--- src/rtl/soml_pkg.sv ---
// Shared SOML decoder parameters and the argmin FSM state type.
package soml_pkg;

  localparam int unsigned DATA_W   = 16;
  localparam int unsigned NUM_CAND = 16;
  localparam int unsigned IDX_W    = $clog2(NUM_CAND);

  typedef enum logic [1:0] {
    IDLE = 2'd0,
    SCAN = 2'd1,
    DONE = 2'd2
  } argmin_state_t;

endpackage

--- src/rtl/min_cmp.sv ---
// Combinational running-minimum step: folds one metric into the current min/index.
module min_cmp #(
  parameter int unsigned DATA_W = soml_pkg::DATA_W,
  parameter int unsigned IDX_W  = soml_pkg::IDX_W
) (
  input  logic              first_i,
  input  logic [DATA_W-1:0] metric_i,
  input  logic [DATA_W-1:0] run_min_i,
  input  logic [IDX_W-1:0]  cnt_i,
  input  logic [IDX_W-1:0]  run_idx_i,
  output logic [DATA_W-1:0] min_c_o,
  output logic [IDX_W-1:0]  idx_c_o,
  output logic              take_c_o
);

  // Strict less-than keeps the lowest index on ties; first forces the load.
  assign take_c_o = first_i | (metric_i < run_min_i);
  assign min_c_o  = take_c_o ? metric_i : run_min_i;
  assign idx_c_o  = take_c_o ? cnt_i    : run_idx_i;

endmodule

--- src/rtl/metric_argmin.sv ---
// Selects the smallest trace metric (and its arrival index) over a frame of candidates.
module metric_argmin #(
  parameter int unsigned DATA_W   = soml_pkg::DATA_W,
  parameter int unsigned NUM_CAND = soml_pkg::NUM_CAND,
  parameter int unsigned IDX_W    = $clog2(NUM_CAND)
) (
  input  logic              clk,
  input  logic              rst_n,
  input  logic              start,
  input  logic              metric_valid,
  input  logic [DATA_W-1:0] metric,
  output logic [DATA_W-1:0] best_metric,
  output logic [IDX_W-1:0]  best_idx,
  output logic              done,
  output logic              busy,
  output logic              err
);

  import soml_pkg::*;

  localparam logic [IDX_W-1:0] LAST_IDX = IDX_W'(NUM_CAND - 1);

  argmin_state_t     state_q, state_d;
  logic [IDX_W-1:0]  cnt_q, cnt_d;
  logic              first_q, first_d;
  logic [DATA_W-1:0] run_min_q, run_min_d;
  logic [IDX_W-1:0]  run_idx_q, run_idx_d;
  logic [DATA_W-1:0] best_metric_q, best_metric_d;
  logic [IDX_W-1:0]  best_idx_q, best_idx_d;
  logic              done_q, done_d;
  logic              busy_q, busy_d;
  logic              err_q, err_d;

  logic [DATA_W-1:0] cmp_min_c;
  logic [IDX_W-1:0]  cmp_idx_c;
  logic              cmp_take_c;

  min_cmp #(
    .DATA_W (DATA_W),
    .IDX_W  (IDX_W)
  ) u_min_cmp (
    .first_i   (first_q),
    .metric_i  (metric),
    .run_min_i (run_min_q),
    .cnt_i     (cnt_q),
    .run_idx_i (run_idx_q),
    .min_c_o   (cmp_min_c),
    .idx_c_o   (cmp_idx_c),
    .take_c_o  (cmp_take_c)
  );

  // State register.
  always_ff @(posedge clk or negedge rst_n) begin
    if (!rst_n) begin
      state_q <= IDLE;
    end else begin
      state_q <= state_d;
    end
  end

  // Next-state and datapath/output next values.
  always_comb begin
    state_d       = state_q;
    cnt_d         = cnt_q;
    first_d       = first_q;
    run_min_d     = run_min_q;
    run_idx_d     = run_idx_q;
    best_metric_d = best_metric_q;
    best_idx_d    = best_idx_q;
    err_d         = 1'b0;

    unique case (state_q)
      IDLE: begin
        if (start) begin
          state_d   = SCAN;
          cnt_d     = '0;
          first_d   = 1'b1;
          run_min_d = '1;
        end else if (metric_valid) begin
          err_d = 1'b1;
        end
      end

      SCAN: begin
        // A start here restarts the frame and drops any coincident metric.
        if (start) begin
          cnt_d     = '0;
          first_d   = 1'b1;
          run_min_d = '1;
        end else if (metric_valid) begin
          run_min_d = cmp_min_c;
          run_idx_d = cmp_idx_c;
          if (cmp_take_c) begin
            first_d = 1'b0;
          end
          cnt_d = cnt_q + 1'b1;
          if (cnt_q == LAST_IDX) begin
            state_d       = DONE;
            best_metric_d = cmp_min_c;
            best_idx_d    = cmp_idx_c;
          end
        end
      end

      DONE: begin
        if (start) begin
          state_d   = SCAN;
          cnt_d     = '0;
          first_d   = 1'b1;
          run_min_d = '1;
        end else begin
          state_d = IDLE;
          err_d   = metric_valid;
        end
      end

      default: begin
        state_d = IDLE;
      end
    endcase

    busy_d = (state_d == SCAN);
    done_d = (state_d == DONE);
  end

  // Datapath and registered outputs.
  always_ff @(posedge clk or negedge rst_n) begin
    if (!rst_n) begin
      cnt_q         <= '0;
      first_q       <= 1'b0;
      run_min_q     <= '1;
      run_idx_q     <= '0;
      best_metric_q <= '0;
      best_idx_q    <= '0;
      done_q        <= 1'b0;
      busy_q        <= 1'b0;
      err_q         <= 1'b0;
    end else begin
      cnt_q         <= cnt_d;
      first_q       <= first_d;
      run_min_q     <= run_min_d;
      run_idx_q     <= run_idx_d;
      best_metric_q <= best_metric_d;
      best_idx_q    <= best_idx_d;
      done_q        <= done_d;
      busy_q        <= busy_d;
      err_q         <= err_d;
    end
  end

  assign best_metric = best_metric_q;
  assign best_idx    = best_idx_q;
  assign done        = done_q;
  assign busy        = busy_q;
  assign err         = err_q;

endmodule

--- config.mk ---
export PLATFORM = asap7
export DESIGN_NAME = metric_argmin
export DESIGN_NICKNAME = d
export VERILOG_FILES = /design/src/rtl/soml_pkg.sv /design/src/rtl/min_cmp.sv /design/src/rtl/metric_argmin.sv
export SDC_FILE = /design/constraint.sdc
export NUM_CORES = 1
export LEC_CHECK = 0
export BUFFER_PORTS_ARGS = -buffer_cell BUFx4_ASAP7_75t_R
export CAP_MARGIN = 20
export CORE_MARGIN = 1.2
export CORE_UTILIZATION = 50
export CORNER = TC
export DETAILED_ROUTE_END_ITERATION = 10
export GPL_TIMING_DRIVEN = 0
export PLACE_DENSITY_LB_ADDON = 0.3
export SLEW_MARGIN = 30
export SYNTH_ARGS = -nofsm -noshare
export SYNTH_HDL_FRONTEND = slang
export SYNTH_SLANG_ARGS = --single-unit
--- constraint.sdc ---
# times in ps, capacitances in fF
create_clock -name clk -period 830 [get_ports clk]
set_input_delay 124.5 -clock clk [delete_from_list [all_inputs] [get_ports clk]]
set_output_delay 124.5 -clock clk [all_outputs]
set_load 1 [all_outputs]
* Word-level counts from Yosys, hierarchy flattened
Index checks and enable logic that the tools add are counted.
Storage, ports and cells: bits of input ports 20, output and inout bits 23, bits in registers 50
Operators by class: reductions and logical operators 7, mux-type cells 25, equality and inequality tests 8, order comparisons 1, $add $sub $neg 1, bitwise gates (word level) 2
Operator list (number):
- 16-bit 2-to-1 mux | 4
- 16-bit one-hot mux with 2 select lines | 1
- 16-bit less-than comparator | 1
- 4-bit 2-to-1 mux | 4
- 1-bit 2-to-1 mux | 8
- 2-bit 2-to-1 mux | 4
- 4-bit one-hot mux with 2 select lines | 1
- 4-bit AND reduction | 2
- 2-bit one-hot mux with 3 select lines | 1
- 3-bit AND reduction | 2
- 4-bit by 1-bit adder with 4-bit output (second input constant) | 1
- 2-bit by 1-bit == test with 1-bit output (second input constant) | 2
- 2-bit == test (second input constant) | 2
- 4-bit == test (second input constant) | 1
- 1-bit one-hot mux with 2 select lines | 2
- 3-bit by 2-bit inequality test with 1-bit output (second input constant) | 1
- 3-bit inequality test (second input constant) | 1
- 2-bit zero test | 1
- 2-bit by 1-bit inequality test with 1-bit output (second input constant) | 1
- 2-bit nonzero test | 1
- 2-bit OR reduction | 1
- 1-bit inverter | 1
- 1-bit OR | 1

* Logic depth before layout (Yosys ltp)
Gate-level depths: netlist (run 1).
word-level depth 6, depth in mapped cells 8, mapped depth without buffers 6

* Hierarchy
A second synthesis (run 1) with hierarchy kept.
Unflattened totals: cell total of the unflattened synthesis 327, area, all modules 42.894 µm²
Modules (own cells, without submodules):
- metric_argmin | instances 1, cells each 220, area an instance 32.236 µm², seq. area each 18.196 µm²
- min_cmp | instances 1, cells each 107, area an instance 10.658 µm², seq. area each 0.000 µm²

* Least setup slack after synthesis (run 1)
OpenSTA, ideal clock, no wires.
path kind input to register, start in metric[11], end reg run_min_q[8], stages on the path 8, setup slack 463.0 ps, data required time 809.2 ps, arrival 346.2 ps, path through XOR2x2 -> OA211x2 -> AND5x1 -> OA21x2 -> BUFx6f -> OR3x2 -> BUFx6f -> OA222x2
On the way: cells in the longest elaborated chain, start to end 6
Ends and longest elaborated chain:
- start, declared | RTL line metric_argmin.sv:11 | input logic [DATA_W-1:0] metric,
- 16-bit less-than comparator | RTL line min_cmp.sv:17 | assign take_c_o = first_i | (metric_i < run_min_i);
- 1-bit OR | RTL line min_cmp.sv:17
- 16-bit 2-to-1 mux | RTL line min_cmp.sv:18 | assign min_c_o = take_c_o ? metric_i : run_min_i;
- 16-bit 2-to-1 mux | RTL line metric_argmin.sv:90 | end else if (metric_valid) begin
- 16-bit 2-to-1 mux | RTL line metric_argmin.sv:86 | if (start) begin
- 16-bit one-hot mux with 2 select lines | RTL line metric_argmin.sv:72 | unique case (state_q)
- end signal, assigned | RTL line metric_argmin.sv:141 | run_min_q <= run_min_d;
- end, declared | RTL line metric_argmin.sv:26 | logic [DATA_W-1:0] run_min_q, run_min_d;
No other way between the ends. The select of a mux whose other input is x is not followed. A chain may end at the register's enable or synchronous reset.

* Worst setup path in the final report (run 1)
start in metric[11], end reg run_min_q[6]
The elaborated chain is that of the path after synthesis.

==> reports/qor.yml, run 1 <==
outcome:
  status: "completed"
clock_tree:
  clkSinkCount: 48
  post-cts-setup-buffer-count: 0
  cts_tree: "built"
  clockBufferDepth: 2
  clkTransAtPathRegs_ps: 46
  cts_resized: 0
  holdBufCountCts: 0
  clk_latency_ps: 58
  cts-root-buf: "BUFx2"
  numCtsBuffers: 5
  ctsHtreeMaxLevel: 2
flow_run:
  cap_violations: 0
pwr:
  powerDensity_nw_per_um2: 2610
  p_int_uw: 92.6
  seq_power_share_pct: 50.3
  clockPowerShare_pct: 25.7
  power_frac_comb_pct: 23.9
  p_total_uw: 137
  switchingPower_uw: 44.0
  p_leak_nw: 43.2
  power.share.switching_pct: 32.2
  vdd_ir_drop_max_mv: 0.742
route:
  drc: 0
  drtPass1Iterations: 4
  drt-vias-per-instance: 7.50
  totalWireLength_um: 946
  route.vias.total: 3481
  drt_iter0_drc: 106
  drtAntennaViolNets: 0
  post_drt_wl_per_cell_um: 2.04
die:
  fp.dieH_um: 11.7
  num_rows: 33
  die_area_sq_um: 137
  io_pins: 43
  core_sq_um: 82.3
  die_w_um: 11.7
  initial_utilization_pct: 52.7
worst_setup_path:
  worst_setup_path_end_kind: "flop"
  worstSetupEndpoint: "run_min_q[6]"
  slowest_delay_ps: 41
  crit_family: "compound AO/OA/AOI/OAI gates"
  crit_chain: "BUFx4 -> XOR2x2 -> OA211x2 -> AO221x1 -> AOI21x1 -> AND2x2 -> BUFx2 -> OA222x2"
  worstSetupStartpointType: "input pin"
  critPathRequiredTime_ps: 870
  rr_worst_depth: 7
  reg2reg_to: "run_min_q[6]"
  crit_start: "metric[11]"
  ff2ff_setup_slack_ps: 482
  critPathBufInv: 2
  cp.arrival_ps: 398
  path_max_fanout: 10
  path_class: "input pin to flop"
  slowest_stage: "OA222x2"
  worstReg2RegStart: "run_min_q[11]"
  path_depth: 8
finish:
  final_cell_count_no_fill: 464
  layout.nets: 417
  antenna_cells: 0
  areaGrowthSynthToFinish_pct: 20.7
  drive_gt1_share_pct: 35.9
  finalInstanceArea_sq_um: 52.3
min_path:
  hold_class: "flop to flop"
synthesis:
  syn_avg_cell_area_sq_um: 0.144
  ys_ff_latch: 48
  ys_seq_area_share_pct: 42.0
  synthCells: 301
  syn_area_sq_um: 43.4
  synthFlopType: "DFFASRHQNx1"
  yosys_warnings: 1
  async_flop_share_pct: 100
  yosys.cell_types.count: 30
global_route:
  grt_pass1_wl_um: 1490
  grt_max_degree: 49
  grt_pass1_vias: 3027
  groute.usage.overall_pct: 8.38
  grt_remaining_overflow: 0
placement:
  hpwl_um: 676
  place_inst: 456
  place_ws_ps: 417
  io_buffers: 42
  dpl-instance-area_sq_um: 51.6
  gp_congestion: 0.566
sta:
  fin_skew_ps: 6.89
  fin_ws_ps: 473
  fmax_mhz: 2800
  setup_viol_count_final: 0
  tns_ps: 0
  max_slew_margin_pct: 55.8
  rsz0062_at_grt: "false"
  min_period_over_period_pct: 43.0
  tightest_slew_ps: 141
  timing.final.crit_period_ps: 357
  drv_slew: 0
  hold_violations: 0
## stage by stage
stage          util [%]  hold slack, ps
2_1_floorplan         -            54.9
3_3_place_gp       62.8            57.5
3_5_place_dp       62.8            59.3
4_1_cts            63.6            56.9
5_1_grt            63.6            57.7
6_report           63.6            56.4
## routing by layer
metal / track usage [%] / wire [um]
M7: 0 / 0
M6: 0 / 0
M5: 2.08 / 26
M4: 2.22 / 112
M3: 16.5 / 453
M2: 20.0 / 353
## how the worst min path moves through the flow
stage / startpoint / endpoint / depth (start not counted)
final: best_idx[2] / best_idx[2] / 1
after global placement: run_idx_q[2] / run_idx_q[2] / 1
after global routing: best_idx[2] / best_idx[2] / 1
after detailed placement: run_idx_q[2] / run_idx_q[2] / 1
after CTS: best_idx[2] / best_idx[2] / 1
after floorplan: run_idx_q[2] / run_idx_q[2] / 1
## worst register-to-register path: stages (launching register included)
cell and delay (ps):
DFFASRHQNx1 78, XOR2x2 34, OA211x2 39, AO221x1 36, AOI21x1 25, AND2x2 38, BUFx2 38, OA222x2 43
## cell usage after synthesis, drive strengths merged, types with 2 or more instances
cell / number / area share (%)
DFFASRHQN: 48 / 42
INV: 44 / 4.5
OR3: 37 / 7.5
OA211: 22 / 5.9
BUF: 21 / 6.0
NAND2: 21 / 4.2
OA222: 16 / 6.5
OR4: 16 / 3.8
AOI21: 9 / 2.4
OA21: 9 / 2.1
XOR2: 9 / 3.3
AO21: 8 / 1.6
AND4: 7 / 1.6
AND3: 6 / 1.2
OAI21: 6 / 1.6
AND2: 4 / 0.81
AO22: 4 / 1.2
OR2: 4 / 0.81
AO221: 2 / 0.67
NOR2: 2 / 0.40
OA22: 2 / 0.67
## kinds of logic (layout without fill, tap and decap cells)
| logic type | after synthesis | count (layout) | share of synthesized area, % |
|---|---|---|---|
| other cells | 1 | 48 | 0.101 |
| buf+inv | 65 | 115 | 10.5 |
| xor+xnor | 10 | 10 | 3.70 |
| compound gates | 78 | 78 | 22.7 |
| flops | 48 | 48 | 42.0 |
| simple gates | 98 | 98 | 20.7 |
| fa+ha+maj | 1 | 1 | 0.336 |
## cell usage in the layout (no fill, tap or decap)
cell / instances
DFFASRHQNx1: 48
TIEHIx1: 48
INVx1: 43
BUFx4: 42
OR3x1: 35
OA211x2: 22
NAND2x1: 21
BUFx2: 17
OA222x2: 16
OR4x1: 16
OA21x2: 9
XOR2x2: 9
AOI21x1: 9
AO21x1: 8
BUFx6f: 7
AND4x1: 7
OAI21x1: 6
AND3x1: 5
OR2x2: 4
AO22x1: 4
AND2x2: 4
BUFx12f: 3
OR3x2: 2
AO221x1: 2
NOR2x1: 2
OA22x2: 2
INVx2: 1
AND3x2: 1
MAJx3: 1
XNOR2x2: 1
AND5x1: 1
INVx3: 1
BUFx10: 1
## power groups by stage
stage	sequential (mW)	combinational (mW)	clock [mW]
5_1_grt	0.0693	0.0342	0.0372
3_3_place_gp	0.0708	0.0319	0
2_1_floorplan	0.0702	0.0229	0
4_1_cts	0.0688	0.0324	0.0355
6_report	0.0688	0.0327	0.0352
3_5_place_dp	0.0710	0.0323	0
## final cells by class
type                       instances  area [sq um]
timing repair buffer              42          4.29
sequential                        48          18.2
multi-input combinational        187          20.6
inverter                          44          1.94
fill                             452          29.9
buffer                            21          2.61
tie                               48          2.10
clock inverter                     1        0.0729
clock buffer                       7         0.642
tap                               66          1.92
## flip-flops by register name (all words and copies together) (netlist names)
register	flops
best_idx	4
run_min_q	16
best_metric	16
first_q	1
state_q	1
cnt_q	4
run_idx_q	4
done	1
err	1
No activity file was read; power rests on OpenSTA's default activity.
==> inputs of run 2 (changes only) <==
Settings changed: ABC_AREA set to 1.
Clock period 830 ps to 310 ps, I/O delays scaled along.
==> reports/qor.yml, run 2 <==
outcome:
  status: "completed"
route:
  drt-vias-per-instance: 5.82
  drt_iter0_drc: 23
  drtAntennaViolNets: 0
  route.vias.total: 3173
  drtPass1Iterations: 3
  totalWireLength_um: 826
  post_drt_wl_per_cell_um: 1.52
  drc: 0
sta:
  drv_slew: 0
  tightest_slew_ps: 129
  max_slew_margin_pct: 59.8
  fin_ws_ps: 4.08
  fmax_mhz: 3270
  rsz0062_at_grt: "true"
  setup_viol_count_final: 0
  hold_violations: 0
  timing.final.crit_period_ps: 306
  min_period_over_period_pct: 98.7
  fin_skew_ps: 4.91
placement:
  gp_congestion: 0.543
  place_ws_ps: -1.23
  hpwl_um: 616
  io_buffers: 42
worst_setup_path:
  path_class: "flop to flop"
  crit_top_cell: "NAND2x1"
  worstReg2RegStart: "run_min_q[15]"
  crit_chain: "XOR2x2 -> NAND3x1 -> NOR2x1 -> NAND2x1 -> NOR2x1 -> OAI21x1 -> BUFx6f -> NAND2x1 -> NAND2x1 -> AOI21x1"
  slowest_delay_ps: 82
  path_max_fanout: 10
  worstSetupStartpointType: "flop"
  worstSetupEndpoint: "run_idx_q[2]"
  reg2reg_to: "run_idx_q[2]"
  slowest_stage: "DFFASRHQNx1"
  ff2ff_setup_slack_ps: 4
  worst_setup_path_end_kind: "flop"
  cp.arrival_ps: 341
  critPathBufInv: 1
  rr_worst_depth: 10
  critPathRequiredTime_ps: 346
  path_depth: 10
  crit_start: "run_min_q[15]"
  crit_family: "simple AND/OR/NAND/NOR gates"
synthesis:
  yosysTopAreaCellShare_pct: 38.6
  async_flop_share_pct: 100
  ys_seq_area_share_pct: 38.6
  synth_area_leaders: "DFFASRHQNx1 39%, NAND2x1 14%, AOI21x1 13%"
  synthCells: 367
  syn_avg_cell_area_sq_um: 0.128
  ys_ff_latch: 48
  synthFlopType: "DFFASRHQNx1"
  yosys_warnings: 1
  yosys.cell_types.count: 22
  syn_area_sq_um: 47.1
  yosys.area.top_type: "DFFASRHQNx1"
  synth_most_common_cell: "NAND2x1"
  synth.top_cells.by_count: "77 x NAND2x1, 60 x INVx1, 51 x AOI21x1, 48 x DFFASRHQNx1, 39 x NOR2x1"
finish:
  mostFrequentLayoutCell: "NAND2x1"
  multiInputGateArea_sq_um: 24.8
  fillerInstances: 505
  drive_gt1_share_pct: 26.3
  layout.nets: 497
  finish.utilization_pct: 62.8
  final_cell_mix: "77 x NAND2x1, 60 x INVx1, 51 x AOI21x1, 48 x DFFASRHQNx1, 48 x TIEHIx1"
  seq_area_sq_um: 18.2
  areaGrowthSynthToFinish_pct: 21.2
  antenna_cells: 0
clock_tree:
  holdBufCountCts: 0
  clockBufferDepth: 2
  cts_tree: "built"
  clkTransAtPathRegs_ps: 38
  numCtsBuffers: 5
  ctsHtreeMaxLevel: 2
  cts-root-buf: "BUFx2"
  clk_latency_ps: 55
  cts_resized: 0
  post-cts-setup-buffer-count: 4
  clkSinkCount: 48
die:
  initial_utilization_pct: 51.8
  die_area_sq_um: 147
  die_w_um: 12.1
  fp.dieH_um: 12.1
  core_sq_um: 90.8
  num_rows: 35
  io_pins: 43
global_route:
  grt_pass1_wl_um: 1400
  grt_remaining_overflow: 0
  grt_max_degree: 49
  groute.usage.overall_pct: 7.12
  grt_pass1_vias: 3048
pwr:
  powerDensity_nw_per_um2: 6040
  p_total_uw: 345
  p_leak_nw: 44.8
  vdd_ir_drop_max_mv: 2.09
min_path:
  hold_class: "input pin to asynchronous set/reset pin"
flow_run:
  cap_violations: 0
## run 2: stage by stage
stage | hold slack [ps] | cell area, sq um | std cells | TNS (ps)
after floorplan | 19.8 | 49.1 | 414 | 0
after global placement | 62.3 | 55.5 | 526 | 0
after detailed placement | 65.1 | 55.5 | 526 | -4.14
after CTS | 9.50 | 56.2 | 535 | 0
after global routing | 7.36 | 57.1 | 545 | -237
final | 7.06 | 57.1 | 545 | 0
## run 2: layout make-up
cell class	count	area share (%)
tie	48	3.68
buffer	15	2.48
tap	70	3.58
sequential	48	31.9
clock buffer	5	0.639
inverter	60	4.60
timing repair buffer	56	9.66
multi-input combinational	243	43.5
## run 2: report_power, final
part / switching, mW / internal (mW)
clock: 0.0518 / 0.0167
sequential: 0.0109 / 0.142
combinational: 0.0685 / 0.0549
total: 0.131 / 0.214
## run 2: worst min path at each step
stage / slack [ps] / end / from / depth (start not counted)
final: 7 / best_metric[3] / rst_n / 1
after global routing: 7 / err / metric_valid / 2
after CTS: 10 / err / metric_valid / 2
after detailed placement: 65 / cnt_q[3] / cnt_q[3] / 1
after global placement: 62 / cnt_q[3] / cnt_q[3] / 1
after floorplan: 20 / run_min_q[0] / rst_n / 0
## run 2: kinds of logic (layout without fill, tap and decap cells)
logic type / after synthesis / after routing / share of synthesized area (%)
XOR/XNOR: 18 / 18 / 6.13
buffers and inverters: 75 / 136 / 8.58
AND/OR/NAND/NOR: 152 / 152 / 28.6
other: 1 / 48 / 0.0929
flip-flops: 48 / 48 / 38.6
AO/OA/AOI/OAI: 73 / 73 / 18.0
## run 2: metal layers
layer | share of wire [%] | wire (um) | vias up | GRT usage (%)
M1 | - | - | 1280 | -
M2 | 36 | 297 | 1709 | 15.3
M3 | 52 | 432 | 148 | 15.1
M6 | 0 | 0 | 0 | 0
M4 | 8.1 | 67 | 36 | 2.07
M5 | 3.5 | 29 | 0 | 2.08
M7 | 0 | 0 | - | 0
==> inputs of run 3 (changes only) <==
Settings changed: CORE_ASPECT_RATIO set to 1.4.
==> reports/qor.yml, run 3 (synthesis gave the netlist of run 2 again) <==
outcome:
  status: "completed"
worst_setup_path:
  ff2ff_setup_slack_ps: 8
  worstSetupStartpointType: "flop"
  cp.arrival_ps: 342
  critPathBufInv: 1
  worstReg2RegStart: "run_min_q[6]"
  path_class: "flop to flop"
  crit_chain: "XNOR2x2 -> NOR2x2 -> AND2x2 -> AOI21x1 -> NOR2x1 -> OAI21x1 -> BUFx6f -> NAND2x1 -> NAND2x1 -> AOI21x1"
  path_max_fanout: 10
  slowest_stage: "DFFASRHQNx1"
  critPathRequiredTime_ps: 350
  worst_setup_path_end_kind: "flop"
  reg2reg_to: "run_idx_q[1]"
  rr_worst_depth: 10
  crit_family: "simple AND/OR/NAND/NOR gates"
  slowest_delay_ps: 81
die:
  fp.dieH_um: 13.9
  io_pins: 43
  num_rows: 41
  die_area_sq_um: 147
  die_w_um: 10.6
  core_sq_um: 90.3
  initial_utilization_pct: 52.2
route:
  route.vias.total: 3193
  drt_iter0_drc: 35
  post_drt_wl_per_cell_um: 1.54
  drtAntennaViolNets: 0
  drc: 0
  drtPass1Iterations: 3
  drt-vias-per-instance: 5.74
  totalWireLength_um: 858
clock_tree:
  numCtsBuffers: 5
  clkTransAtPathRegs_ps: 27
  clockBufferDepth: 2
  cts-root-buf: "BUFx4"
  clkSinkCount: 48
  holdBufCountCts: 0
  ctsHtreeMaxLevel: 2
  clk_latency_ps: 58
  cts_tree: "built"
global_route:
  grt_max_degree: 49
  grt_pass1_wl_um: 1410
  groute.usage.overall_pct: 7.33
  grt_remaining_overflow: 0
  grt_pass1_vias: 3148
sta:
  min_period_over_period_pct: 97.4
  hold_violations: 0
  fin_skew_ps: 3.92
  drv_slew: 0
  fmax_mhz: 3310
  tightest_slew_ps: 144
  rsz0062_at_grt: "true"
  fin_hold_ws_ps: 5.75
  setup_viol_count_final: 0
  max_slew_margin_pct: 55.0
  timing.final.crit_period_ps: 302
placement:
  gp_congestion: 0.550
  hpwl_um: 645
  dpl-instance-area_sq_um: 55.8
  io_buffers: 42
finish:
  drive_gt1_share_pct: 26.6
  fillerInstances: 534
  multiInputGateArea_sq_um: 24.9
  areaGrowthSynthToFinish_pct: 22.7
  final_cell_mix: "76 x NAND2x1, 60 x INVx1, 51 x AOI21x1, 48 x DFFASRHQNx1, 48 x TIEHIx1"
  mostFrequentLayoutCell: "NAND2x1"
  finalInstanceArea_sq_um: 57.8
  seq_area_sq_um: 18.2
  finish.utilization_pct: 64.0
  layout.nets: 493
  antenna_cells: 0
pwr:
  vdd_ir_drop_max_mv: 2.54
  p_total_uw: 387
  p_leak_nw: 45.2
  powerDensity_nw_per_um2: 6700
min_path:
  hold_class: "input pin to asynchronous set/reset pin"
flow_run:
  cap_violations: 0
[run 3: timing repair]
item / in CTS / in global routing
endpoints found under the setup margin: 0 / 40
resized for setup: 0 / 4
setup buffers: 0 / 10
[run 3: worst max-delay path by stage]
stage | end | slack, ps | depth (start not counted) | startpoint
CTS | best_idx[3] | 2 | 10 | run_min_q[7]
detailed placement | run_idx_q[1] | -1 | 10 | run_min_q[7]
finish | run_idx_q[1] | 8 | 10 | run_min_q[6]
global route | run_idx_q[1] | -1 | 10 | run_min_q[6]
floorplan | run_min_q[7] | 18 | 11 | run_min_q[11]
global placement | run_idx_q[1] | 0.9 | 10 | run_min_q[7]
[run 3: metrics by stage]
step	setup slack, ps	cells	setup TNS (ps)
after floorplan	18.4	414	0
after global placement	0.947	538	0
after detailed placement	-1.09	538	-2.46
after CTS	1.67	546	0
after global routing	-0.984	556	-5.60
final	7.97	556	0
[run 3: report_power, final]
group	internal, mW	switching, mW	leakage (nW)
Sequential	0.143	0.0112	8.00
Clock	0.0522	0.0590	1.15
Combinational	0.0532	0.0688	36.1
Total	0.248	0.139	45.2
[run 3: area by class of cell]
type / count / area share [%]
clock buffer: 7 / 1.49
clock inverter: 1 / 0.126
inverter: 60 / 4.54
tie: 48 / 3.63
tap: 82 / 4.14
timing repair buffer: 52 / 8.93
multi-input combinational: 243 / 43.1
buffer: 15 / 2.50
sequential: 48 / 31.5
[run 3: worst reg2reg max path, delay by kind of cell, from the launching register on]
family          cells  stage delay (ps)
compound gates      3               43
buf+inv             1               29
flops               1               81
simple gates        5               83
xor+xnor            1               48
[run 3: layer usage]
metal / GRT usage [%] / wire length, um / up-vias
M1: - / - / 1275
M2: 14.7 / 293 / 1750
M3: 16.7 / 470 / 144
M4: 2.10 / 70 / 24
M5: 1.85 / 23 / 0
M6: 0 / 0 / 0
M7: 0 / 0 / -
